Note: the PDK is modified. The flow below ran on IHP SG13G2 with a modified .lib file, in which the cells' delays, pin capacitances and power were randomly rescaled. The results are therefore not those of the original IHP SG13G2. The other PDK files (.lef, .gds, wire RC) are unchanged.

===== config.mk =====
export PLATFORM = ihp-sg13g2
export DESIGN_NAME = trace_event_counters
export DESIGN_NICKNAME = d
export VERILOG_FILES = /design/src/rtl/trace_event_counters_pkg.sv /design/src/rtl/trace_event_counters_event_counter.sv /design/src/rtl/trace_event_counters.sv
export SDC_FILE = /design/constraint.sdc
export NUM_CORES = 2
export LEC_CHECK = 0
export ABC_AREA = 0
export CORE_ASPECT_RATIO = 1.5
export CORE_MARGIN = 35
export CORE_UTILIZATION = 55
export DETAILED_ROUTE_END_ITERATION = 6
export DONT_BUFFER_PORTS = 1
export LIB_FILES = /design/modified/sg13g2_stdcell_typ_1p20V_25C.lib
export PLACE_DENSITY = 0.76
export SLEW_MARGIN = 20
export SYNTH_ARGS = -nofsm -noshare
export SYNTH_HDL_FRONTEND = slang
export SYNTH_SLANG_ARGS = --single-unit

===== constraint.sdc =====
create_clock -name clk -period 2.7 [get_ports clk]
set_input_delay 0.27 -clock clk [delete_from_list [all_inputs] [get_ports clk]]
set_output_delay 0.27 -clock clk [all_outputs]
set_load 0.03 [all_outputs]

===== src/rtl/trace_event_counters_pkg.sv =====
// Shared constants and types for the trace event counter bank.
// Counter numbering: 0..31 event bits, 32 cycles, 33 retired instructions.
package trace_event_counters_pkg;

  localparam int TRACE_NUM_EVENTS   = 32;
  localparam int CNT_IDX_CYCLES     = 32;
  localparam int CNT_IDX_RETIRE     = 33;
  localparam int NUM_TRACE_COUNTERS = 34;

  typedef logic [5:0] trace_cnt_idx_t;

  // 65-bit retire trace; the valid flag sits in the MSB.
  typedef struct packed {
    logic        valid;
    logic [31:0] pc;
    logic [31:0] instruction;
  } trace_retire_outputs_t;

  function automatic logic cnt_idx_valid(input trace_cnt_idx_t idx);
    return idx < trace_cnt_idx_t'(NUM_TRACE_COUNTERS);
  endfunction

endpackage


===== src/rtl/trace_event_counters_event_counter.sv =====
// One wrapping counter with a sticky carry-out flag.
// clear_all beats clear_sel, which beats a plain increment.
module event_counter #(
  parameter int W = 32
) (
  input  logic         clk,
  input  logic         rst,
  input  logic         inc,
  input  logic         clear_all,
  input  logic         clear_sel,
  output logic [W-1:0] value,
  output logic         overflow
);

  logic [W:0] sum;

  assign sum = {1'b0, value} + {{W{1'b0}}, inc};

  always_ff @(posedge clk or negedge rst) begin
    if (!rst) begin
      value    <= '0;
      overflow <= 1'b0;
    end else if (clear_all) begin
      value    <= '0;
      overflow <= 1'b0;
    end else if (clear_sel) begin
      // Keep this cycle's event so clear-on-read never drops a count.
      value    <= {{(W-1){1'b0}}, inc};
      overflow <= 1'b0;
    end else begin
      value <= sum[W-1:0];
      if (sum[W]) overflow <= 1'b1;
    end
  end

endmodule


===== src/rtl/trace_event_counters.sv =====
// Performance counter bank fed by the core trace outputs, read through a
// single-outstanding request/response port with optional clear-on-read.
module trace_event_counters
  import trace_event_counters_pkg::*;
#(
  parameter int COUNTER_W = 32
) (
  input  logic                 clk,
  input  logic                 rst,
  input  logic                 enable,
  input  logic [31:0]          events,
  input  logic [64:0]          retire,
  input  logic                 clear_all,
  input  logic                 req_valid,
  output logic                 req_ready,
  input  logic [5:0]           req_index,
  input  logic                 req_clear,
  output logic                 resp_valid,
  input  logic                 resp_ready,
  output logic [COUNTER_W-1:0] resp_data,
  output logic                 resp_overflow,
  output logic                 resp_error
);

  trace_retire_outputs_t          retire_s;
  logic                           unused_retire;
  logic                           accept;
  logic                           idx_ok;
  logic [NUM_TRACE_COUNTERS-1:0]  inc;
  logic [NUM_TRACE_COUNTERS-1:0]  clear_sel;
  logic [NUM_TRACE_COUNTERS-1:0]  cnt_ovf;
  logic [COUNTER_W-1:0]           cnt_value [NUM_TRACE_COUNTERS];
  logic [COUNTER_W-1:0]           sel_value;
  logic                           sel_ovf;

  assign retire_s      = retire;
  assign unused_retire = ^{retire_s.pc, retire_s.instruction};

  assign req_ready = !resp_valid || resp_ready;
  assign accept    = req_valid && req_ready;
  assign idx_ok    = cnt_idx_valid(req_index);

  always_comb begin
    inc                             = '0;
    inc[TRACE_NUM_EVENTS-1:0]       = events & {TRACE_NUM_EVENTS{enable}};
    inc[CNT_IDX_CYCLES]             = enable;
    inc[CNT_IDX_RETIRE]             = enable && retire_s.valid;
  end

  for (genvar g = 0; g < NUM_TRACE_COUNTERS; g++) begin : g_cnt
    assign clear_sel[g] = accept && req_clear && idx_ok &&
                          (req_index == trace_cnt_idx_t'(g));

    event_counter #(
      .W (COUNTER_W)
    ) u_cnt (
      .clk       (clk),
      .rst       (rst),
      .inc       (inc[g]),
      .clear_all (clear_all),
      .clear_sel (clear_sel[g]),
      .value     (cnt_value[g]),
      .overflow  (cnt_ovf[g])
    );
  end

  // Mux sees pre-increment values, so a read returns the count at accept time.
  always_comb begin
    sel_value = '0;
    sel_ovf   = 1'b0;
    if (idx_ok) begin
      sel_value = cnt_value[req_index];
      sel_ovf   = cnt_ovf[req_index];
    end
  end

  always_ff @(posedge clk or negedge rst) begin
    if (!rst) begin
      resp_valid    <= 1'b0;
      resp_data     <= '0;
      resp_overflow <= 1'b0;
      resp_error    <= 1'b0;
    end else if (accept) begin
      resp_valid    <= 1'b1;
      resp_data     <= sel_value;
      resp_overflow <= sel_ovf;
      resp_error    <= !idx_ok;
    end else if (resp_ready) begin
      resp_valid    <= 1'b0;
    end
  end

endmodule


===== ihp-sg13g2_excerpts/config.mk =====
# From ihp-sg13g2/config.mk (excerpt)
# A value set with ?= is a default, which the design's own settings replace.
export DONT_USE_CELLS += \
sg13g2_lgcp_1 \
sg13g2_sighold \
sg13g2_slgcp_1 \
sg13g2_dfrbp_2
export IO_PLACER_V ?= Metal2
export IO_PLACER_H ?= Metal3
export MIN_ROUTING_LAYER    ?= Metal2
export MAX_ROUTING_LAYER    ?= Metal5

===== ihp-sg13g2_excerpts/tech.lef =====
# From ihp-sg13g2/lef/sg13g2_tech.lef (excerpt)
LAYER Metal1
  TYPE ROUTING ;
  DIRECTION HORIZONTAL ;
  PITCH 0.42 ;
  WIDTH 0.16 ;
END Metal1
LAYER Metal2
  TYPE ROUTING ;
  DIRECTION VERTICAL ;
  PITCH 0.48 ;
  WIDTH 0.20 ;
END Metal2
LAYER Metal3
  TYPE ROUTING ;
  DIRECTION HORIZONTAL ;
  PITCH 0.42 ;
  WIDTH 0.20 ;
END Metal3
LAYER Metal4
  TYPE ROUTING ;
  DIRECTION VERTICAL ;
  PITCH 0.48 ;
  WIDTH 0.20 ;
END Metal4
LAYER Metal5
  TYPE ROUTING ;
  DIRECTION HORIZONTAL ;
  PITCH 0.42 ;
  WIDTH 0.20 ;
END Metal5
# From ihp-sg13g2/lef/sg13g2_stdcell.lef (excerpt)
SITE CoreSite
  CLASS CORE ;
  SIZE 0.48 BY 3.78 ;
END CoreSite

===== ihp-sg13g2_excerpts/setRC.tcl =====
# From ihp-sg13g2/setRC.tcl (excerpt)
# kohm/um and pF/um, for estimates until the routed wires are extracted.
set_layer_rc -layer Metal2 -resistance 2.53519E-03 -capacitance 1.69121E-04
set_layer_rc -layer Metal3 -resistance 1.54329E-03 -capacitance 1.82832E-04
set_layer_rc -layer Metal4 -resistance 6.31424E-04 -capacitance 1.66454E-04
set_layer_rc -layer Metal5 -resistance 6.84051E-04 -capacitance 8.57431E-05
set_wire_rc -signal -resistance 2.07259E-03 -capacitance 1.73072E-04
set_wire_rc -clock -resistance 2.48603E-03 -capacitance 1.44812E-04

===== ihp-sg13g2_excerpts/modified/cells.lib =====
/* modified .lib (not the original values) */
/* Excerpt of the modified library that the flow read. Cells: for some kinds of gate, the type with
   the most total area after synthesis. It also covers part of the worst setup path after synthesis.
   Some of that path's arcs have their delay table, with only the index points near the path's slews
   and loads. Of an arc's conditions, only those that set its delay on the path are kept. The other
   tables are samples, cut to their first index points. Everything else is left out. */
/* /design/modified/sg13g2_stdcell_typ_1p20V_25C.lib (modified) */
library (sg13g2_stdcell_typ_1p20V_25C) {
  delay_model : table_lookup;
  capacitive_load_unit (1,pf);
  leakage_power_unit : "1pW";
  time_unit : "1ns";
  voltage_unit : "1V";
  nom_voltage : 1.2;
  power_lut_template (POWER_7x7ds1) {
    variable_1 : input_transition_time;
    variable_2 : total_output_net_capacitance;
  }
  lu_table_template (TIMING_DELAY_7x7ds1) {
    variable_1 : input_net_transition;
    variable_2 : total_output_net_capacitance;
  }
  power_lut_template (passive_POWER_7x1ds1) {
    variable_1 : input_transition_time;
  }
  cell (sg13g2_a21oi_1) {
    area : 9.072;
    cell_leakage_power : 58.3833;
    pin (Y) {
      direction : "output";
      function : "!((A1*A2)+B1)";
    }
    pin (A1) {
      direction : "input";
      capacitance : 0.00256183;
      rise_capacitance : 0.00253803;
      fall_capacitance : 0.00258563;
    }
    pin (A2) {
      direction : "input";
      capacitance : 0.00259207;
      rise_capacitance : 0.00263145;
      fall_capacitance : 0.00255269;
    }
    pin (B1) {
      direction : "input";
      capacitance : 0.00244655;
      rise_capacitance : 0.00250648;
      fall_capacitance : 0.00238662;
    }
  }
  cell (sg13g2_a221oi_1) {
    area : 14.5152;
    pin (Y) {
      direction : "output";
      function : "!((A1*A2)+(B1*B2)+C1)";
      timing () {
        related_pin : "A2";
        timing_sense : negative_unate;
        timing_type : combinational;
        when : "(A1 * B1 * !B2 * !C1)";
        cell_rise (TIMING_DELAY_7x7ds1) {
          index_1 ("0.0186, 0.0966");
          index_2 ("0.001, 0.0234");
          values ( \
            "0.195725, 0.52516", \
            "0.245665, 0.577175" \
          );
        }
      }
    }
    pin (A1) {
      direction : "input";
      capacitance : 0.00252157;
      rise_capacitance : 0.00250006;
      fall_capacitance : 0.00254307;
    }
    pin (A2) {
      direction : "input";
      capacitance : 0.0025521;
      rise_capacitance : 0.00259315;
      fall_capacitance : 0.00251106;
    }
    pin (B1) {
      direction : "input";
      capacitance : 0.00248585;
      rise_capacitance : 0.00247878;
      fall_capacitance : 0.00249292;
    }
    pin (B2) {
      direction : "input";
      capacitance : 0.0025675;
      rise_capacitance : 0.00262246;
      fall_capacitance : 0.00251255;
    }
    pin (C1) {
      direction : "input";
      capacitance : 0.00242752;
      rise_capacitance : 0.00249336;
      fall_capacitance : 0.00236167;
    }
  }
  cell (sg13g2_and4_1) {
    area : 14.5152;
    cell_leakage_power : 74.4354;
    pin (X) {
      direction : "output";
      function : "(A*B*C*D)";
      timing () {
        related_pin : "A";
        timing_sense : positive_unate;
        timing_type : combinational;
        cell_rise (TIMING_DELAY_7x7ds1) {
          index_1 ("0.0186, 0.0966");
          index_2 ("0.001, 0.0234");
          values ( \
            "0.13654, 0.23598", \
            "0.172632, 0.272896" \
          );
        }
      }
    }
    pin (A) {
      direction : "input";
      capacitance : 0.00229868;
      rise_capacitance : 0.00228571;
      fall_capacitance : 0.00231165;
    }
    pin (B) {
      direction : "input";
      capacitance : 0.00242092;
      rise_capacitance : 0.00245435;
      fall_capacitance : 0.00238747;
    }
    pin (C) {
      direction : "input";
      capacitance : 0.00241645;
      rise_capacitance : 0.00245892;
      fall_capacitance : 0.00237399;
    }
    pin (D) {
      direction : "input";
      capacitance : 0.00242418;
      rise_capacitance : 0.0024758;
      fall_capacitance : 0.00237254;
    }
  }
  cell (sg13g2_buf_1) {
    area : 7.2576;
    cell_leakage_power : 79.4282;
    pin (X) {
      direction : "output";
      function : "A";
      internal_power () {
        related_pin : "A";
        rise_power (POWER_7x7ds1) {
          index_1 ("0.0186, 0.0966, 0.174");
          index_2 ("0.001, 0.0234");
          values ( \
            "0.00662873, 0.00710433", \
            "0.00631394, 0.00670377", \
            "0.00635801, 0.00664398" \
          );
        }
      }
    }
    pin (A) {
      direction : "input";
      capacitance : 0.00183335;
      rise_capacitance : 0.00185711;
      fall_capacitance : 0.00180958;
    }
  }
  cell (sg13g2_buf_2) {
    area : 9.072;
    pin (X) {
      direction : "output";
      function : "A";
      timing () {
        related_pin : "A";
        timing_sense : positive_unate;
        timing_type : combinational;
        cell_rise (TIMING_DELAY_7x7ds1) {
          index_1 ("0.0186, 0.0966");
          index_2 ("0.0468, 0.078, 0.1296, 0.216");
          values ( \
            "0.184255, 0.248152, 0.3532, 0.52898", \
            "0.240496, 0.304322, 0.409298, 0.584739" \
          );
        }
      }
    }
    pin (A) {
      direction : "input";
      capacitance : 0.0021216;
      rise_capacitance : 0.00215703;
      fall_capacitance : 0.00208617;
    }
  }
  cell (sg13g2_buf_4) {
    area : 14.5152;
    pin (X) {
      direction : "output";
      function : "A";
      timing () {
        related_pin : "A";
        timing_sense : positive_unate;
        timing_type : combinational;
        cell_rise (TIMING_DELAY_7x7ds1) {
          index_1 ("0.0186, 0.0966");
          index_2 ("0.001, 0.0936");
          values ( \
            "0.10346, 0.213849", \
            "0.164341, 0.276457" \
          );
        }
      }
    }
    pin (A) {
      direction : "input";
      capacitance : 0.00299874;
      rise_capacitance : 0.00312595;
      fall_capacitance : 0.00287154;
    }
  }
  cell (sg13g2_buf_8) {
    area : 23.5872;
    pin (X) {
      direction : "output";
      function : "A";
      timing () {
        related_pin : "A";
        timing_sense : positive_unate;
        timing_type : combinational;
        cell_rise (TIMING_DELAY_7x7ds1) {
          index_1 ("0.0186, 0.0966");
          index_2 ("0.001, 0.1872");
          values ( \
            "0.0815708, 0.187918", \
            "0.136771, 0.244835" \
          );
        }
      }
    }
    pin (A) {
      direction : "input";
      capacitance : 0.00693828;
      rise_capacitance : 0.00705417;
      fall_capacitance : 0.0068224;
    }
  }
  cell (sg13g2_dfrbpq_1) {
    area : 48.9888;
    cell_leakage_power : 367.572;
    pin (Q) {
      direction : "output";
      function : "IQ";
      timing () {
        related_pin : "CLK";
        timing_sense : non_unate;
        timing_type : rising_edge;
        cell_rise (TIMING_DELAY_7x7ds1) {
          index_1 ("0.0186, 0.0966, 0.174");
          index_2 ("0.001, 0.0234");
          values ( \
            "0.186011, 0.263652", \
            "0.230721, 0.309045", \
            "0.261267, 0.339448" \
          );
        }
      }
    }
    pin (CLK) {
      direction : "input";
      capacitance : 0.00301895;
      rise_capacitance : 0.00323659;
      fall_capacitance : 0.00276504;
      internal_power () {
        rise_power (passive_POWER_7x1ds1) {
          index_1 ("0.0186, 0.0966");
          values ( \
            "0.0124829, 0.0120464" \
          );
        }
      }
    }
    pin (D) {
      direction : "input";
      capacitance : 0.00154739;
      rise_capacitance : 0.00153639;
      fall_capacitance : 0.00155839;
    }
    pin (RESET_B) {
      direction : "input";
      capacitance : 0.00554446;
      rise_capacitance : 0.00555528;
      fall_capacitance : 0.00553543;
    }
    ff (IQ,IQN) {
      clear : "RESET_B'";
      clocked_on : "CLK";
      next_state : "D";
    }
  }
  cell (sg13g2_inv_1) {
    area : 5.4432;
    cell_leakage_power : 44.1022;
    pin (Y) {
      direction : "output";
      function : "!(A)";
      timing () {
        related_pin : "A";
        timing_sense : negative_unate;
        timing_type : combinational;
        cell_rise (TIMING_DELAY_7x7ds1) {
          index_1 ("0.0186, 0.0966");
          index_2 ("0.001, 0.0234");
          values ( \
            "0.0316696, 0.130741", \
            "0.0613434, 0.196164" \
          );
        }
      }
    }
    pin (A) {
      direction : "input";
      capacitance : 0.0028101;
      rise_capacitance : 0.00286082;
      fall_capacitance : 0.0027594;
    }
  }
  cell (sg13g2_mux2_1) {
    area : 18.144;
    pin (X) {
      direction : "output";
      function : "(!S*A0)+(S*A1)";
      timing () {
        related_pin : "A0";
        timing_sense : positive_unate;
        timing_type : combinational;
        cell_fall (TIMING_DELAY_7x7ds1) {
          index_1 ("0.0186, 0.0966");
          index_2 ("0.001, 0.0234");
          values ( \
            "0.161328, 0.284883", \
            "0.21378, 0.339145" \
          );
        }
      }
    }
    pin (A0) {
      direction : "input";
      capacitance : 0.0025303;
      rise_capacitance : 0.00256894;
      fall_capacitance : 0.00249165;
    }
    pin (A1) {
      direction : "input";
      capacitance : 0.002625;
      rise_capacitance : 0.00266348;
      fall_capacitance : 0.00258651;
    }
    pin (S) {
      direction : "input";
      capacitance : 0.00459578;
      rise_capacitance : 0.0046379;
      fall_capacitance : 0.00455367;
    }
  }
  cell (sg13g2_mux4_1) {
    area : 38.1024;
    cell_leakage_power : 432.427;
    pin (X) {
      direction : "output";
      function : "(A0*(!S0*!S1))+(A1*(S0*!S1))+(A2*(!S0*S1))+(A3*(S0*S1))";
      timing () {
        related_pin : "S0";
        timing_sense : negative_unate;
        timing_type : combinational;
        when : "(A2 * !A3 * S1)";
        cell_fall (TIMING_DELAY_7x7ds1) {
          index_1 ("0.0966, 0.174, 0.3294, 0.6408");
          index_2 ("0.001, 0.0234");
          values ( \
            "0.38915, 0.523283", \
            "0.431077, 0.565064", \
            "0.492768, 0.626438", \
            "0.584933, 0.719047" \
          );
        }
      }
      internal_power () {
        related_pin : "S1";
        rise_power (POWER_7x7ds1) {
          index_1 ("0.0186, 0.0966, 0.174");
          index_2 ("0.001, 0.0234, 0.039");
          values ( \
            "0.00803139, 0.00835452, 0.00840388", \
            "0.00834826, 0.00873965, 0.00876536", \
            "0.00864197, 0.00893799, 0.00901575" \
          );
        }
      }
    }
    pin (A0) {
      direction : "input";
      capacitance : 0.00253198;
      rise_capacitance : 0.00257155;
      fall_capacitance : 0.00249242;
    }
    pin (A1) {
      direction : "input";
      capacitance : 0.00251136;
      rise_capacitance : 0.0025485;
      fall_capacitance : 0.00247424;
    }
    pin (A2) {
      direction : "input";
      capacitance : 0.00253076;
      rise_capacitance : 0.00256875;
      fall_capacitance : 0.00249276;
    }
    pin (A3) {
      direction : "input";
      capacitance : 0.00258696;
      rise_capacitance : 0.00262388;
      fall_capacitance : 0.00255002;
    }
    pin (S0) {
      direction : "input";
      capacitance : 0.00750639;
      rise_capacitance : 0.0089459;
      fall_capacitance : 0.00606688;
    }
    pin (S1) {
      direction : "input";
      capacitance : 0.00456643;
      rise_capacitance : 0.0046167;
      fall_capacitance : 0.00451615;
    }
  }
  cell (sg13g2_nand3_1) {
    area : 9.072;
    cell_leakage_power : 45.3361;
    pin (Y) {
      direction : "output";
      function : "!(A*B*C)";
      timing () {
        related_pin : "A";
        timing_sense : negative_unate;
        timing_type : combinational;
        cell_rise (TIMING_DELAY_7x7ds1) {
          index_1 ("0.0186, 0.0966, 0.174");
          index_2 ("0.001, 0.0234, 0.039");
          values ( \
            "0.0276681, 0.0965382, 0.143236", \
            "0.0532377, 0.142957, 0.191157", \
            "0.0659259, 0.179845, 0.233599" \
          );
        }
      }
    }
    pin (A) {
      direction : "input";
      capacitance : 0.00239021;
      rise_capacitance : 0.00242006;
      fall_capacitance : 0.00236035;
    }
    pin (B) {
      direction : "input";
      capacitance : 0.00249788;
      rise_capacitance : 0.00258538;
      fall_capacitance : 0.00241038;
    }
    pin (C) {
      direction : "input";
      capacitance : 0.00247271;
      rise_capacitance : 0.00257321;
      fall_capacitance : 0.00237221;
    }
  }
  cell (sg13g2_nor2_1) {
    area : 7.2576;
    cell_leakage_power : 63.0219;
    pin (Y) {
      direction : "output";
      function : "!(A+B)";
      timing () {
        related_pin : "A";
        timing_sense : negative_unate;
        timing_type : combinational;
        cell_rise (TIMING_DELAY_7x7ds1) {
          index_1 ("0.0186, 0.0966");
          index_2 ("0.001, 0.0234");
          values ( \
            "0.0625024, 0.257646", \
            "0.0977598, 0.30402" \
          );
        }
      }
    }
    pin (A) {
      direction : "input";
      capacitance : 0.00228051;
      rise_capacitance : 0.00225914;
      fall_capacitance : 0.00230189;
    }
    pin (B) {
      direction : "input";
      capacitance : 0.00218929;
      rise_capacitance : 0.00224458;
      fall_capacitance : 0.00213401;
    }
  }
  cell (sg13g2_o21ai_1) {
    area : 9.072;
    cell_leakage_power : 78.5168;
    pin (Y) {
      direction : "output";
      function : "!((A1+A2)*B1)";
      timing () {
        related_pin : "A1";
        timing_sense : negative_unate;
        timing_type : combinational;
        cell_rise (TIMING_DELAY_7x7ds1) {
          index_1 ("0.0186, 0.0966, 0.174");
          index_2 ("0.001, 0.0234");
          values ( \
            "0.110288, 0.368985", \
            "0.157325, 0.422453", \
            "0.187909, 0.468212" \
          );
        }
      }
    }
    pin (A1) {
      direction : "input";
      capacitance : 0.00330412;
      rise_capacitance : 0.0033949;
      fall_capacitance : 0.00321334;
    }
    pin (A2) {
      direction : "input";
      capacitance : 0.00327379;
      rise_capacitance : 0.00345699;
      fall_capacitance : 0.00309059;
    }
    pin (B1) {
      direction : "input";
      capacitance : 0.00314544;
      rise_capacitance : 0.00323363;
      fall_capacitance : 0.00305725;
    }
  }
  cell (sg13g2_or3_1) {
    area : 12.7008;
    cell_leakage_power : 103.635;
    pin (X) {
      direction : "output";
      function : "(A+B+C)";
      timing () {
        related_pin : "A";
        timing_sense : positive_unate;
        timing_type : combinational;
        cell_rise (TIMING_DELAY_7x7ds1) {
          index_1 ("0.0186, 0.0966, 0.174");
          index_2 ("0.001, 0.0234");
          values ( \
            "0.0639108, 0.130875", \
            "0.104388, 0.171742", \
            "0.131907, 0.200342" \
          );
        }
      }
    }
    pin (A) {
      direction : "input";
      capacitance : 0.002698;
      rise_capacitance : 0.002709;
      fall_capacitance : 0.00268701;
    }
    pin (B) {
      direction : "input";
      capacitance : 0.00262874;
      rise_capacitance : 0.00266696;
      fall_capacitance : 0.00259052;
    }
    pin (C) {
      direction : "input";
      capacitance : 0.0024992;
      rise_capacitance : 0.00259937;
      fall_capacitance : 0.00239905;
    }
  }
  cell (sg13g2_xnor2_1) {
    area : 14.5152;
    cell_leakage_power : 120.756;
    pin (Y) {
      direction : "output";
      function : "!(A^B)";
      timing () {
        related_pin : "A";
        timing_sense : non_unate;
        timing_type : combinational;
        cell_rise (TIMING_DELAY_7x7ds1) {
          index_1 ("0.0186, 0.0966");
          index_2 ("0.001, 0.0234, 0.039");
          values ( \
            "0.0777864, 0.266573, 0.395176", \
            "0.117171, 0.312574, 0.441697" \
          );
        }
      }
    }
    pin (A) {
      direction : "input";
      capacitance : 0.004385;
      rise_capacitance : 0.00441088;
      fall_capacitance : 0.00435911;
    }
    pin (B) {
      direction : "input";
      capacitance : 0.00396888;
      rise_capacitance : 0.0039855;
      fall_capacitance : 0.00395227;
    }
  }
}

The following results are with the modified .lib, not the original.
# Cells and area after synthesis, for the excerpt's cell types
# cell n area_um2
set synth_cells_by_type {}
lappend synth_cells_by_type {dfrbpq_1 1157 56680.0}
lappend synth_cells_by_type {mux4_1 264 10059.0}
lappend synth_cells_by_type {buf_1 1103 8005.1}
lappend synth_cells_by_type {nor2_1 984 7141.5}
lappend synth_cells_by_type {xnor2_1 492 7141.5}
lappend synth_cells_by_type {nand3_1 492 4463.4}
lappend synth_cells_by_type {buf_2 376 3411.1}
lappend synth_cells_by_type {and4_1 162 2351.5}
lappend synth_cells_by_type {a21oi_1 224 2032.1}
lappend synth_cells_by_type {buf_4 140 2032.1}
lappend synth_cells_by_type {or3_1 122 1549.5}
lappend synth_cells_by_type {inv_1 282 1535.0}
lappend synth_cells_by_type {mux2_1 82 1487.8}
lappend synth_cells_by_type {o21ai_1 146 1324.5}
lappend synth_cells_by_type {buf_8 42 990.7}
lappend synth_cells_by_type {a221oi_1 33 479.0}
lappend synth_cells_by_type {{other types (18)} 1901 20824.2}
lappend synth_cells_by_type {{all cells} 8002 131508.1}

# Cell delays on the worst setup path before layout
# OpenSTA, ideal clock, no wires.
dict set report synth_path_start {
  path_type {input to register}
  input_arrival_ns 0.2700
}
# cell pins edges input_transition_ns load_cap_pF arc_delay_ns
set synth_arcs {}
lappend synth_arcs {buf_8 A->X rise->rise 0.0000 0.0263 0.0828}
lappend synth_arcs {buf_4 A->X rise->rise 0.0376 0.0190 0.1398}
lappend synth_arcs {buf_2 A->X rise->rise 0.0539 0.0895 0.2969}
lappend synth_arcs {mux4_1 S0->X rise->fall 0.2779 0.0025 0.4812}
lappend synth_arcs {mux2_1 A0->X fall->fall 0.0690 0.0025 0.2036}
lappend synth_arcs {a221oi_1 A2->Y fall->rise 0.0581 0.0025 0.2432}
lappend synth_arcs {a21oi_1 B1->Y rise->fall 0.1775 0.0016 0.0965}
dict set report synth_path_end {
  arrival_time_ns 1.8140
  required_time_ns 2.5308
  slack_ns 0.7168
}

The following results are with the modified .lib, not the original.
==> key figures <==
Run status
  – Status: finished with violations
  – Failing checks: negative hold slack, max-fanout violations

Timing
  – Clk_skew: between 0.03 and 0.04 ns
  – Number of setup violations in the final report: 0
  – Min Hold Slack: -0.0433 ns
  – Max-fanout violation count: 4
  – Final critical-path share of the clock period: 0.929
  – Final WS setup: between 0.15 and 0.2 ns
  – Minimum clock period after layout: 2.51 ns
  – Final hold vios: 24
  – Max-slew headroom: 0.585
  – Worst slew pin tran: about 1.0 ns
  – Final Max Tran Viols: 0
  – Max Freq: 0.399 GHz
  – RSZ-0062 raised after global routing: false

Setup path
  – R2r startpoint: resp_valid
  – Worst-path maximum fanout: 135
  – Element type at the critical path end: register
  – Slowest CP cell: mux4_1
  – Startpoint types: input pin
  – Crit Path Category: in -> reg
  – Worst Path Arrival: approximately 3 ns
  – Worst endpoint required time: 3.17 ns
  – CP Cell Sequence: buf_16 -> mux4_1 -> a22oi_1 -> nand2_1 -> buf_2 -> a221oi_1 -> a21oi_1
  – Crit path from: req_index[0]
  – Critical Path Max Stage Delay: 0.67 ns

Clock tree
  – Clock-pin slew on the worst setup and hold paths: 0.04 ns
  – CTS tree: done
  – Number of buffers created by CTS: 194
  – CTS Sinks: 1,157
  – Max clock buf depth: 4
  – Worst-Skew Late Latency: 0.65 ns
  – H-tree depth: 5
  – Clock root cell: buf_16

Layout
  – Nets: 7,455
  – Util after Layout: 0.562
  – Commonest non-fill, non-tap cell in the layout: dfrbpq_1
  – Finished Cell Area: around 130,000 µm²
  – Most frequent cells in the layout: dfrbpq_1 (1,157), nor2_1 (984), buf_1 (634)
  – Filler cells: 11,900
  – Share of post-route cells with drive strength above 1: 0.0500
  – Area growth syn-to-layout: 1.24%

Placement
  – GP Congestion: 0.551
  – Dpl hpwl: 217 mm
  – Area after DPL: around 120,000 µm²
  – Pre-CTS setup slack: -0.365 ns
  – Port Buffers: 0

Floorplan
  – Tapcells: 0
  – Core Rows: 157
  – Starting density of the core: 0.556
  – Die ar.: between 300,000 and 400,000 µm²
  – CORE AREA: 237,000 µm²
  – Ports: between 100 and 150
  – Die Ht: 669 µm
  – Die extent in x: 469 µm

Synth
  – Main area contributors after synthesis: dfrbpq_1 (43%), mux4_1 (7.6%), buf_1 (6.1%)
  – Post-Syn Nets: about 8,000
  – Largest area contributor in the netlist: dfrbpq_1
  – Sequential share of the synthesized area: 0.431
  – Synthesized flop and latch total: around 1,200
  – Synth unique cells: 34
  – Warnings, synthesis: 1
  – Synth Instances: 8,002
  – Post-synth top area share: 0.431
  – Post-Synthesis Cell Area: 132,000 µm²
  – Syn avg cell area: about 16 µm²

Global routing
  – Gr ovfl total: 0
  – Vias in the first global route: 52,600
  – Tot GR Track Use: 0.114
  – First-pass GRT wire length: 418 mm
  – Initial antenna violation count: 3
  – Pin count of the biggest net entering global routing: between 300 and 400

Pwr
  – Max VDD drop: 9.34 mV
  – Power density over the cells: 349 nW/µm²
  – Leak: approximately 4400 nW

Route
  – DRT Pass-1 Iters: 5
  – Routed Metal3 length: 109 mm
  – ANT nets after route: 0
  – Metal4 routed WL: 30.8 mm
  – Routed length per instance: 39.2 µm
  – DR vias: 56,800
  – WL Metal2: 147 mm
  – # DRC: 0
  – DR iter-0 viols: 5,076
  – Via/cell ratio: 7.70
  – Final wirelength: 289 mm

Run
  – Max-cap violations: 0

Worst hold path
  – Hold WC Path Type: in -> reg
  – Hold wc startpoint: enable
==> path summary, 6_finish.rpt <==
kind | endpoint | slack [ns] | depth (start not counted)
min in group asynchronous | g_cnt[11].u_cnt.value[19] | 0.21 | 2
hold / removal | g_cnt[8].u_cnt.value[1] | -0.04 | 3
hold reg to reg | g_cnt[4].u_cnt.overflow | 0.37 | 2
setup / recovery | resp_data[10] | 0.19 | 7
max in group asynchronous | g_cnt[7].u_cnt.value[5] | 1.36 | 5
setup reg to reg | g_cnt[15].u_cnt.value[2] | 0.32 | 8
==> cells by family (layout without fill, tap and decap cells) <==
logic type                count (synthesis)  after routing  share of synthesized area
AOI/OAI and AO/OA                       544            544                     0.0416
xor gates and xnor gates                879            879                     0.0970
buffers and inverters                  1948           1305                      0.123
DFF                                    1157           1157                      0.431
muxes                                   346            346                     0.0878
other                                     0             24                          0
and+or+nand+nor                        3128           3128                      0.219
==> stage by stage <==
step           power, W  hold WS, ns  instances  setup TNS, ns
2_1_floorplan    0.0278        0.336       8002              0
3_3_place_gp     0.0282        0.349       7090         -81.31
3_5_place_dp     0.0282        0.360       7090         -15.85
4_1_cts          0.0463      0.00473       7347              0
5_1_grt          0.0472       0.0216       7368              0
6_report         0.0464      -0.0433       7383              0
==> Yosys cell counts <==
library cell	instances
mux4_1	264
mux2_1	82
nor2b_1	29
xor2_1	387
a21oi_1	224
buf_8	42
or3_1	122
nor3_1	170
buf_16	5
nand3_1	492
inv_1	282
xnor2_1	492
dfrbpq_1	1157
buf_1	1103
buf_4	140
nor4_1	146
a21o_1	55
nor4_2	14
a22oi_1	86
nor3_2	9
nand2b_1	5
nand2_1	390
and4_1	162
o21ai_1	146
nand3b_1	15
buf_2	376
nand4_1	372
a221oi_1	33
and3_1	76
or4_1	24
or2_1	21
nor2_1	984
and2_1	96
nand2_2	1
==> state kept, by name (all words and copies together), names as in the netlist <==
name and flops:
g_cnt.u_cnt.overflow 34, resp_overflow 1, g_cnt.u_cnt.value 1088, resp_valid 1, resp_error 1, resp_data 32
==> cell type report <==
class | count | area [µm²] | area share
diodes | 24 | 131 | 0.000981
clock inverters | 1 | 10.9 | 0.0000818
multi-input cells | 4897 | 58600 | 0.440
flip-flops and latches | 1157 | 56700 | 0.426
repair buffers | 813 | 6670 | 0.0501
inverters | 282 | 1530 | 0.0115
clock buffers | 209 | 9480 | 0.0712
==> repair_timing <==
item / in CTS / in global routing
endpoints found under the setup margin: 0 / 819
setup buffers: 0 / 0
gates resized for setup: 0 / 8
hold buffers: 47 / 1
endpoints found under the hold margin: 190 / 1
==> power breakdown <==
part           switching (W)  internal (W)
clock network        0.00533        0.0130
registers           0.000176        0.0263
logic               0.000795      0.000813
==> worst max-delay path: cells and delay by family <==
family	cells	cell delay, ns
compound gates	3	0.81
buf+inv	2	0.65
mux	1	0.67
simple gates	1	0.40
==> layer usage <==
| layer | part of all wire | global-route usage | vias to the layer above |
|---|---|---|---|
| Metal3 | 0.38 | 0.150 | 3110 |
| Metal2 | 0.51 | 0.300 | 27200 |
| Metal5 | 0.0083 | 0.00303 | - |
| Metal1 | - | - | 26400 |
| Metal4 | 0.11 | 0.0201 | 102 |
(Power assumes the default switching activity.)
